$ cat config.mk
export PLATFORM = asap7
export DESIGN_NAME = gray_step_ctrl
export DESIGN_NICKNAME = d
export VERILOG_FILES = /design/src/rtl/gray_step_ctrl.sv
export SDC_FILE = /design/constraint.sdc
export NUM_CORES = 1
export LEC_CHECK = 0
export BUFFER_PORTS_ARGS = -buffer_cell BUFx2_ASAP7_75t_R
export CAP_MARGIN = 20
export CORE_UTILIZATION = 30
export CORNER = WC
export DETAILED_ROUTE_END_ITERATION = 12
export GPL_TIMING_DRIVEN = 0
export PLACE_DENSITY = 0.57
export SYNTH_ARGS = -nofsm -noshare
export SYNTH_HDL_FRONTEND = slang
export SYNTH_SLANG_ARGS = --single-unit
$ cat constraint.sdc
# times in ps, capacitances in fF
create_clock -name clk -period 535 [get_ports clk]
set_clock_uncertainty 5 [all_clocks]
set_input_delay 80.25 -clock clk [delete_from_list [all_inputs] [get_ports clk]]
set_output_delay 80.25 -clock clk [all_outputs]
set_load 10 [all_outputs]
$ cat src/rtl/gray_step_ctrl.sv
`default_nettype none
// ============================================================================
//  Module      : gray_step_ctrl
//  Description : Command-driven sequencer for an external N-bit Gray counter.
//                Issues an optional clear followed by K prescaled clock-enable
//                pulses, and watches the counter output for illegal
//                transitions (sticky err flag).
//  Revision    : 1.0 - initial release
// ============================================================================
module gray_step_ctrl #(
   parameter int N  = 4,
   parameter int SW = 16,
   parameter int DW = 8
) (
   input  logic          clk,
   input  logic          rst_n,
   input  logic          cmd_valid,
   output logic          cmd_ready,
   input  logic [SW-1:0] cmd_steps,
   input  logic [DW-1:0] cmd_div,
   input  logic          cmd_clear,
   input  logic          abort,
   input  logic          err_clr,
   input  logic [N-1:0]  gray_in,
   output logic          cnt_en,
   output logic          cnt_clr,
   output logic          busy,
   output logic          done,
   output logic          err,
   output logic [SW-1:0] steps_left,
   output logic [N-1:0]  pos_bin
);

   localparam logic [2:0] c_ST_IDLE   = 3'd0;
   localparam logic [2:0] c_ST_CLEAR  = 3'd1;
   localparam logic [2:0] c_ST_RUN    = 3'd2;
   localparam logic [2:0] c_ST_SETTLE = 3'd3;
   localparam logic [2:0] c_ST_DONE   = 3'd4;

   localparam logic [SW-1:0] c_STEP_ONE  = SW'(1);
   localparam logic [DW-1:0] c_PRESC_ONE = DW'(1);
   localparam logic [N-1:0]  c_GRAY_ONE  = N'(1);

   // FSM and datapath registers
   logic [2:0]    r_state;
   logic [DW-1:0] r_div;
   logic [DW-1:0] r_presc;
   logic          r_cnt_en;
   logic          r_cnt_clr;
   logic [SW-1:0] r_steps_left;

   // Monitor registers
   logic [N-1:0]  r_gray_prev;
   logic          r_en_d;
   logic          r_clr_d;
   logic          r_armed;
   logic          r_err;
   logic [N-1:0]  r_pos_bin;

   // Combinational next values
   logic [2:0]    w_state_nxt;
   logic          w_cnt_en_nxt;
   logic          w_cnt_clr_nxt;
   logic [SW-1:0] w_steps_nxt;
   logic [DW-1:0] w_presc_nxt;
   logic [DW-1:0] w_div_nxt;
   logic          w_presc_hit;
   logic          w_last_step;
   logic [N-1:0]  w_gray_diff;
   logic          w_mon_fail;
   logic [N-1:0]  w_pos_bin;

   // Prescaler reaches the programmed divider: this edge issues a pulse
   assign w_presc_hit = (r_presc == r_div);
   assign w_last_step = (r_steps_left == c_STEP_ONE);

   assign cmd_ready  = (r_state == c_ST_IDLE);
   assign busy       = (r_state != c_ST_IDLE);
   assign done       = (r_state == c_ST_DONE);
   assign cnt_en     = r_cnt_en;
   assign cnt_clr    = r_cnt_clr;
   assign steps_left = r_steps_left;
   assign err        = r_err;
   assign pos_bin    = r_pos_bin;

   // State register
   always_ff @(posedge clk or negedge rst_n) begin
      if (!rst_n) begin
         r_state <= c_ST_IDLE;
      end else begin
         r_state <= w_state_nxt;
      end
   end

   // Next-state decode; abort only matters while a command is in flight
   always_comb begin
      w_state_nxt = r_state;
      case (r_state)
         c_ST_IDLE: begin
            if (cmd_valid) begin
               if (cmd_clear)
                  w_state_nxt = c_ST_CLEAR;
               else if (cmd_steps == '0)
                  w_state_nxt = c_ST_DONE;
               else
                  w_state_nxt = c_ST_RUN;
            end
         end
         c_ST_CLEAR: begin
            if (abort)
               w_state_nxt = c_ST_IDLE;
            else if (r_steps_left == '0)
               w_state_nxt = c_ST_DONE;
            else
               w_state_nxt = c_ST_RUN;
         end
         c_ST_RUN: begin
            if (abort)
               w_state_nxt = c_ST_IDLE;
            else if (w_presc_hit && w_last_step)
               w_state_nxt = c_ST_SETTLE;
         end
         c_ST_SETTLE: begin
            if (abort)
               w_state_nxt = c_ST_IDLE;
            else
               w_state_nxt = c_ST_DONE;
         end
         c_ST_DONE: begin
            w_state_nxt = c_ST_IDLE;
         end
         default: begin
            w_state_nxt = c_ST_IDLE;
         end
      endcase
   end

   // Next values of the registered counter controls and step bookkeeping
   always_comb begin
      w_cnt_en_nxt  = 1'b0;
      w_cnt_clr_nxt = 1'b0;
      w_steps_nxt   = r_steps_left;
      w_presc_nxt   = r_presc;
      w_div_nxt     = r_div;
      case (r_state)
         c_ST_IDLE: begin
            if (cmd_valid) begin
               w_steps_nxt   = cmd_steps;
               w_div_nxt     = cmd_div;
               w_cnt_clr_nxt = cmd_clear;
               w_presc_nxt   = '0;
            end
         end
         c_ST_CLEAR: begin
            if (!abort)
               w_presc_nxt = '0;
         end
         c_ST_RUN: begin
            if (!abort) begin
               if (w_presc_hit) begin
                  w_cnt_en_nxt = 1'b1;
                  w_presc_nxt  = '0;
                  w_steps_nxt  = r_steps_left - c_STEP_ONE;
               end else begin
                  w_presc_nxt  = r_presc + c_PRESC_ONE;
               end
            end
         end
         default: begin
         end
      endcase
   end

   // Datapath registers driven by the output decode
   always_ff @(posedge clk or negedge rst_n) begin
      if (!rst_n) begin
         r_cnt_en     <= 1'b0;
         r_cnt_clr    <= 1'b0;
         r_steps_left <= '0;
         r_presc      <= '0;
         r_div        <= '0;
      end else begin
         r_cnt_en     <= w_cnt_en_nxt;
         r_cnt_clr    <= w_cnt_clr_nxt;
         r_steps_left <= w_steps_nxt;
         r_presc      <= w_presc_nxt;
         r_div        <= w_div_nxt;
      end
   end

   assign w_gray_diff = gray_in ^ r_gray_prev;

   // Transition legality: cleared -> zero, stepped -> one bit flip, else stable
   always_comb begin
      w_mon_fail = 1'b0;
      if (r_armed) begin
         if (r_clr_d)
            w_mon_fail = (gray_in != '0);
         else if (r_en_d)
            w_mon_fail = (w_gray_diff == '0) ||
                         ((w_gray_diff & (w_gray_diff - c_GRAY_ONE)) != '0);
         else
            w_mon_fail = (w_gray_diff != '0);
      end
   end

   // Gray to binary: bit i is the XOR of all Gray bits at or above i
   always_comb begin
      w_pos_bin = '0;
      for (int i = 0; i < N; i++) begin
         w_pos_bin[i] = ^(gray_in >> i);
      end
   end

   // Monitor history, sticky error and registered position
   always_ff @(posedge clk or negedge rst_n) begin
      if (!rst_n) begin
         r_gray_prev <= '0;
         r_en_d      <= 1'b0;
         r_clr_d     <= 1'b0;
         r_armed     <= 1'b0;
         r_err       <= 1'b0;
         r_pos_bin   <= '0;
      end else begin
         r_gray_prev <= gray_in;
         r_en_d      <= r_cnt_en;
         r_clr_d     <= r_cnt_clr;
         r_armed     <= 1'b1;
         r_pos_bin   <= w_pos_bin;
         if (w_mon_fail)
            r_err <= 1'b1;
         else if (err_clr)
            r_err <= 1'b0;
      end
   end

endmodule
`default_nettype wire

==> results of run 1 <==
[through the flow]
step | std cells | area (um^2) | utilization (%) | total power, mW
4_1_cts | 498 | 52.7 | 38.4 | 0.479
5_1_grt | 498 | 52.7 | 38.4 | 0.495
3_5_place_dp | 485 | 51.5 | 37.5 | 0.430
3_3_place_gp | 483 | 51.1 | 37.2 | 0.429
2_1_floorplan | 338 | 44.3 | - | 0.380
6_report | 498 | 52.7 | 38.4 | 0.476
[Yosys cell counts (all sizes together)]
master / count / area share [%]
DFFASRHQN: 48 / 43
INV: 36 / 3.9
AO21: 26 / 5.5
BUF: 19 / 4.2
AND3: 17 / 3.6
AND2: 14 / 3.2
NAND2: 14 / 3.2
NOR2: 13 / 2.7
XNOR2: 10 / 3.8
OR3: 9 / 1.9
XOR2: 9 / 3.4
AND4: 8 / 2.0
AOI21: 8 / 2.2
OA211: 8 / 2.2
OR2: 7 / 1.5
AO32: 6 / 1.7
OR4: 6 / 1.5
OA21: 5 / 1.2
OAI22: 5 / 1.7
OAI21: 4 / 1.1
AO221: 3 / 1.1
AOI22: 3 / 1.0
AND5: 2 / 0.97
AO22: 2 / 0.62
OR5: 2 / 0.55
AO211: 1 / 0.55
AO33: 1 / 0.35
AOI211: 1 / 0.41
NAND3: 1 / 0.38
OA22: 1 / 0.35
TIEHI: 1 / 0.10
[worst register-to-register path: cells and delay by family (launching register included)]
family | cells | stage delay, ps
AO/OA/AOI/OAI | 3 | 131
AND/OR/NAND/NOR | 2 | 156
buffers and inverters | 1 | 26
flip-flops | 1 | 123
[worst paths after layout]
| check | startpoint | endpoint | cells past startpoint |
|---|---|---|---|
| setup / recovery | r_state[0]$_DFFE_PN0P_ | cmd_ready | 5 |
| hold / removal | cmd_steps[6] | steps_left[6]$_DFFE_PN0P_ | 3 |
| setup reg to reg | steps_left[1]$_DFFE_PN0P_ | r_state[2]$_DFFE_PN0P_ | 6 |
| hold reg to reg | cnt_clr$_DFF_PN0_ | r_clr_d$_DFF_PN0_ | 1 |
| max in group asynchronous | rst_n | r_div[1]$_DFFE_PN0P_ | 3 |
| min in group asynchronous | rst_n | pos_bin[1]$_DFF_PN0_ | 2 |
[metal layers]
metal | track usage (%) | vias to the layer above | routed length, um
M7 | 0 | - | 0
M6 | 0 | 0 | 0
M5 | 1.99 | 0 | 28
M4 | 2.22 | 26 | 92
M3 | 10.8 | 194 | 406
M2 | 13.7 | 1768 | 373
M1 | - | 1189 | -
[power by group through the flow]
stage,sequential (mW),clock [mW],combinational (mW)
after global routing,0.143,0.0522,0.300
after global placement,0.143,0,0.286
after CTS,0.141,0.0496,0.289
after floorplan,0.138,0,0.241
after detailed placement,0.143,0,0.287
final,0.140,0.0477,0.289
[state kept, by name (all words and copies together) (netlist names)]
| name | flops |
|---|---|
| r_clr_d | 1 |
| r_state | 3 |
| r_gray_prev | 4 |
| steps_left | 16 |
| err | 1 |
| r_armed | 1 |
| cnt_clr | 1 |
| r_en_d | 1 |
| r_div | 8 |
| cnt_en | 1 |
| pos_bin | 3 |
| r_presc | 8 |
[area by class of cell]
| type | count | area (um^2) | share of cell area [%] |
|---|---|---|---|
| multi-input combinational | 186 | 20.5 | 39.0 |
| buffer | 19 | 1.76 | 3.35 |
| tap | 86 | 2.51 | 4.76 |
| clock inverter | 2 | 0.175 | 0.332 |
| tie | 49 | 2.14 | 4.07 |
| inverter | 36 | 1.63 | 3.10 |
| sequential | 48 | 18.2 | 34.5 |
| timing repair buffer | 66 | 5.07 | 9.62 |
| clock buffer | 6 | 0.685 | 1.30 |
[kinds of logic (layout without fill, tap and decap cells)]
| kind of cell | count (synthesis) | count (layout) | synth area share [%] |
|---|---|---|---|
| other | 1 | 49 | 0.104 |
| and+or+nand+nor | 93 | 93 | 21.5 |
| AOI/OAI and AO/OA | 74 | 74 | 20.0 |
| buffers and inverters | 55 | 129 | 8.05 |
| DFF | 48 | 48 | 43.1 |
| xor gates and xnor gates | 19 | 19 | 7.22 |
==> results.toml, run 1 <==
[status]
status = "finished, final reports clean"

[route]
antenna_left = 0
wl_um = 901
drc_errors = 0
firstDrtPassIters = 4
wire_per_inst_um = 1.81
detailedRoute.firstIterationViolations = 45
via_count = 3177
vias_per_cell = 6.38

[yosys]
ys.warnings.count = 1
postSynthRegisterBits = 48
synth_area_per_cell_um2 = 0.145
netlist_instances = 290
syn-cell-area_um2 = 42.2
ys_types = 45
yosysSeqAreaShare_pct = 43.1

[worst_setup_path]
worst_ep_required_time_ps = 450
worst_setup_end_kind = "output pin"
critPathKind = "reg -> out"
timing.critical_path.slowest_stage_cell = "DFFASRHQNx1_ASAP7_75t_R"
r2r_slack_ps = 66
critical-path-max-stage-delay_ps = 130
critical_path_buf_inv_count = 3
cp-start-kind = "flop"
critical_path.max_fanout = 7
crit_arrival_ps = 410
worst_path_dominant_cell_family = "flip-flops"
path_cells = "NAND2x2, OR2x2, BUFx3, INVx4, BUFx2"

[pwr]
swShare_pct = 47.8
p_int_uw = 248
netSwitchingPower_uw = 228
p_seq_share_pct = 29.4
p_leak_nw = 493
p_clk_share_pct = 10.0
peakVddDrop_mv = 2.42
pwr_density_cell_mw_per_mm2 = 9040
power_frac_comb_pct = 60.6

[final_layout]
antennaDiodeCount = 0
finalNetCount = 445
post_route_cells_drive_above_1_share_pct = 39.8
most-common-layout-cells = "BUFx2_ASAP7_75t_R, TIEHIx1_ASAP7_75t_R, DFFASRHQNx1_ASAP7_75t_R, INVx1_ASAP7_75t_R, AO21x1_ASAP7_75t_R"
fillerInstances = 730
mostFrequentLayoutCell = "BUFx2_ASAP7_75t_R"
syn2layout_area_growth_pct = 25.0

[cts]
cts.clk_slew.worst_paths_ps = 44
cts_max_path_buffers = 2
clock_sinks = 48
tritoncts = "done"
ctsHoldBuffers = 5
cts_repair_resize_count = 0
clk-insertion-delay-late_ps = 87
cts_inserted_buffers = 5
htree_num_levels = 2
cts.repair_timing.setup_buffer_count = 0
clock-root-buffer = "BUFx4_ASAP7_75t_R"

[grt]
gr-total-overflow = 0
grt_first_pass_wirelength_um = 1430
grt_pass1_vias = 2959
grt_max_degree = 21
grt.total_usage_pct = 5.83

[placed_design]
post-dp-hpwl_um = 698
place.port_buffers = 59
place_congestion = 0.523
pre_cts_slack_ps = 76.9

[sta]
final-max-slew-violation-count = 0
post-route-min-period_ps = 495
fin_worst_hold_slack_ps = 12.7
finalSetupViolations = 0
hold_fails_final_rpt = 0
max_slew.worst_pin.slew_ps = 128
setup_repair_after_global_routing_missed_its_margin = "no"
layout_worst_path_cycle_share_pct = 92.6
max_slew_margin_pct = 59.9
setup_slack_ps = 39.6
max_clock_freq_mhz = 2020
total_negative_setup_slack_ps = 0

[floorplanning]
die-height_um = 13.9
core.rowCount = 43
core_area_um2 = 137
die_area_um2 = 192
num_io_pins = 60
initial_utilization_pct = 30.7
chipWidth_um = 13.9

[job]
maxCapViolations = 0

[worst_hold_path]
timing.hold.worst.class = "in -> reg"
Note: power is estimated with default switching activity, not from simulation.
==> inputs of run 2 (changes only) <==
- CORE_UTILIZATION: 30 -> 46
- PLACE_DENSITY: 0.57 -> 0.76
==> run 2 against run 1 <==
Net effect: total power decreased by 1.6%; design area fell by 0.80%; first-iteration DRC count rose by 120%; sequential share of layout area is 0.28 points higher; critical endpoint unchanged; core utilization grew 20 points; via count fell by 1.6%; maximum frequency decreased by 1.9%; worst hold slack got worse by 8.8 ps; global-route usage is 2.1 points higher; worst setup slack got worse by 9.6 ps; clock power is 15% lower; largest power group unchanged; count of clock-buffer cells in the layout up 1.
==> results.toml, run 2 (same netlist as run 1, synthesis figures left out) <==
[cts]
clock_sinks = 48
cts.clk_slew.worst_paths_ps = 66
cts_inserted_buffers = 5
cts_repair_resize_count = 0
clk-insertion-delay-late_ps = 86
htree_num_levels = 2
tritoncts = "done"
ctsHoldBuffers = 5
cts_max_path_buffers = 2
cts.repair_timing.setup_buffer_count = 0
clock-root-buffer = "BUFx2_ASAP7_75t_R"

[final_layout]
mostFrequentLayoutCell = "BUFx2_ASAP7_75t_R"
antennaDiodeCount = 0
most-common-layout-cells = "BUFx2_ASAP7_75t_R, TIEHIx1_ASAP7_75t_R, DFFASRHQNx1_ASAP7_75t_R, INVx1_ASAP7_75t_R, AO21x1_ASAP7_75t_R"
post_route_cells_drive_above_1_share_pct = 40.1
syn2layout_area_growth_pct = 24.0
largest_register_ff_count = 16
finalNetCount = 447
design_area_um2 = 52.3

[floorplanning]
num_io_pins = 60
initial_utilization_pct = 47.0
chipWidth_um = 11.6
core.rowCount = 35
die-height_um = 11.6
die_area_um2 = 134
core_area_um2 = 89.8

[job]
maxCapViolations = 0

[pwr]
pwr_density_cell_mw_per_mm2 = 8960
peakVddDrop_mv = 2.98
swShare_pct = 47.9
power_frac_comb_pct = 61.3
p_seq_share_pct = 30.0
p_clk_share_pct = 8.7
p_leak_nw = 492
netSwitchingPower_uw = 225
p_int_uw = 243

[worst_setup_path]
worst_setup_end_kind = "output pin"
critical_path.max_fanout = 7
worst_reg2reg_startpoint = "steps_left[1]$_DFFE_PN0P_"
rr_worst_depth = 6
worst_ep_required_time_ps = 450
reg2reg_to = "r_state[2]$_DFFE_PN0P_"
cp-start-kind = "flop"
worst_path_dominant_cell_family = "flip-flops"
critical_path_buf_inv_count = 3
crit_arrival_ps = 420
critical-path-max-stage-delay_ps = 140
path_cells = "NAND2x2, OR2x2, BUFx3, INVx4, BUFx2"
r2r_slack_ps = 61
critPathKind = "reg -> out"
timing.critical_path.slowest_stage_cell = "DFFASRHQNx1_ASAP7_75t_R"

[status]
status = "finished, final reports clean"

[sta]
max_slew_margin_pct = 67.0
post-route-min-period_ps = 505
total_negative_setup_slack_ps = 0
max_clock_freq_mhz = 1980
max_slew.worst_pin.slew_ps = 106
setup_slack_ps = 30.0
layout_worst_path_cycle_share_pct = 94.4
final-max-slew-violation-count = 0
finalSetupViolations = 0
setup_repair_after_global_routing_missed_its_margin = "no"
hold_fails_final_rpt = 0

[route]
vias_per_cell = 6.46
via_count = 3126
wire_per_inst_um = 1.75
drc_errors = 0
antenna_left = 0
m2Wirelength_um = 307
firstDrtPassIters = 4
wl_um = 845
detailedRoute.firstIterationViolations = 100
detailroute.wirelength.m3_um = 412
route.m4.wl_um = 97

[placed_design]
post-dp-hpwl_um = 666
place.port_buffers = 59
placed_area_um2 = 51.1
place_congestion = 0.557
pre_cts_slack_ps = 77.9

[grt]
grt_first_pass_wirelength_um = 1390
gr-total-overflow = 0
grt_max_degree = 22
grt.total_usage_pct = 7.89
grt_pass1_vias = 2932

[worst_hold_path]
timing.hold.worst.start = "cmd_clear"
min_delay_worst_endpoint = "cnt_clr$_DFF_PN0_"
timing.hold.worst.class = "in -> reg"
hold_path_depth = 2
## run 2: layout make-up
class                           instances  area (um^2)
Fill cell                             512         37.5
Multi-Input combinational cell        186         20.5
Sequential cell                        48         18.2
Timing Repair Buffer                   68         5.28
Tie cell                               49         2.14
Tap cell                               70         2.04
Buffer                                 19         1.76
Inverter                               36         1.63
Clock buffer                            7        0.612
Clock inverter                          1       0.0875
## run 2: worst max path at each step
stage / start / to / slack, ps / depth (start not counted)
floorplan: r_state[0]$_DFFE_PN0P_ / r_div[5]$_DFFE_PN0P_ / 79 / 8
detailed placement: steps_left[1]$_DFFE_PN0P_ / r_state[2]$_DFFE_PN0P_ / 78 / 6
global route: r_state[0]$_DFFE_PN0P_ / cmd_ready / 11 / 5
global placement: steps_left[1]$_DFFE_PN0P_ / r_state[2]$_DFFE_PN0P_ / 81 / 6
finish: r_state[0]$_DFFE_PN0P_ / cmd_ready / 30 / 5
CTS: r_state[0]$_DFFE_PN0P_ / cmd_ready / 27 / 5
## run 2: metal layers
metal | share of wire, % | vias up | global-route usage [%]
M6 | 0 | 0 | 0
M4 | 11 | 35 | 2.14
M2 | 36 | 1688 | 18.8
M1 | - | 1193 | -
M3 | 49 | 210 | 15.6
M7 | 0 | - | 0
M5 | 3.2 | 0 | 2.22
## run 2: power by group through the flow
stage | clock (mW) | sequential (mW) | combinational, mW
floorplan | 0 | 0.138 | 0.241
finish | 0.0407 | 0.141 | 0.287
global route | 0.0435 | 0.143 | 0.299
global placement | 0 | 0.142 | 0.284
CTS | 0.0410 | 0.141 | 0.288
detailed placement | 0 | 0.143 | 0.287
## run 2: per-stage QoR
stage | utilization, % | std cells | hold WS, ps | power, mW
floorplan | - | 338 | 47.0 | 0.380
global placement | 56.4 | 467 | 65.9 | 0.426
detailed placement | 56.9 | 469 | 67.7 | 0.429
CTS | 58.1 | 482 | 3.64 | 0.469
global route | 58.2 | 484 | 0.120 | 0.485
finish | 58.2 | 484 | 3.89 | 0.469
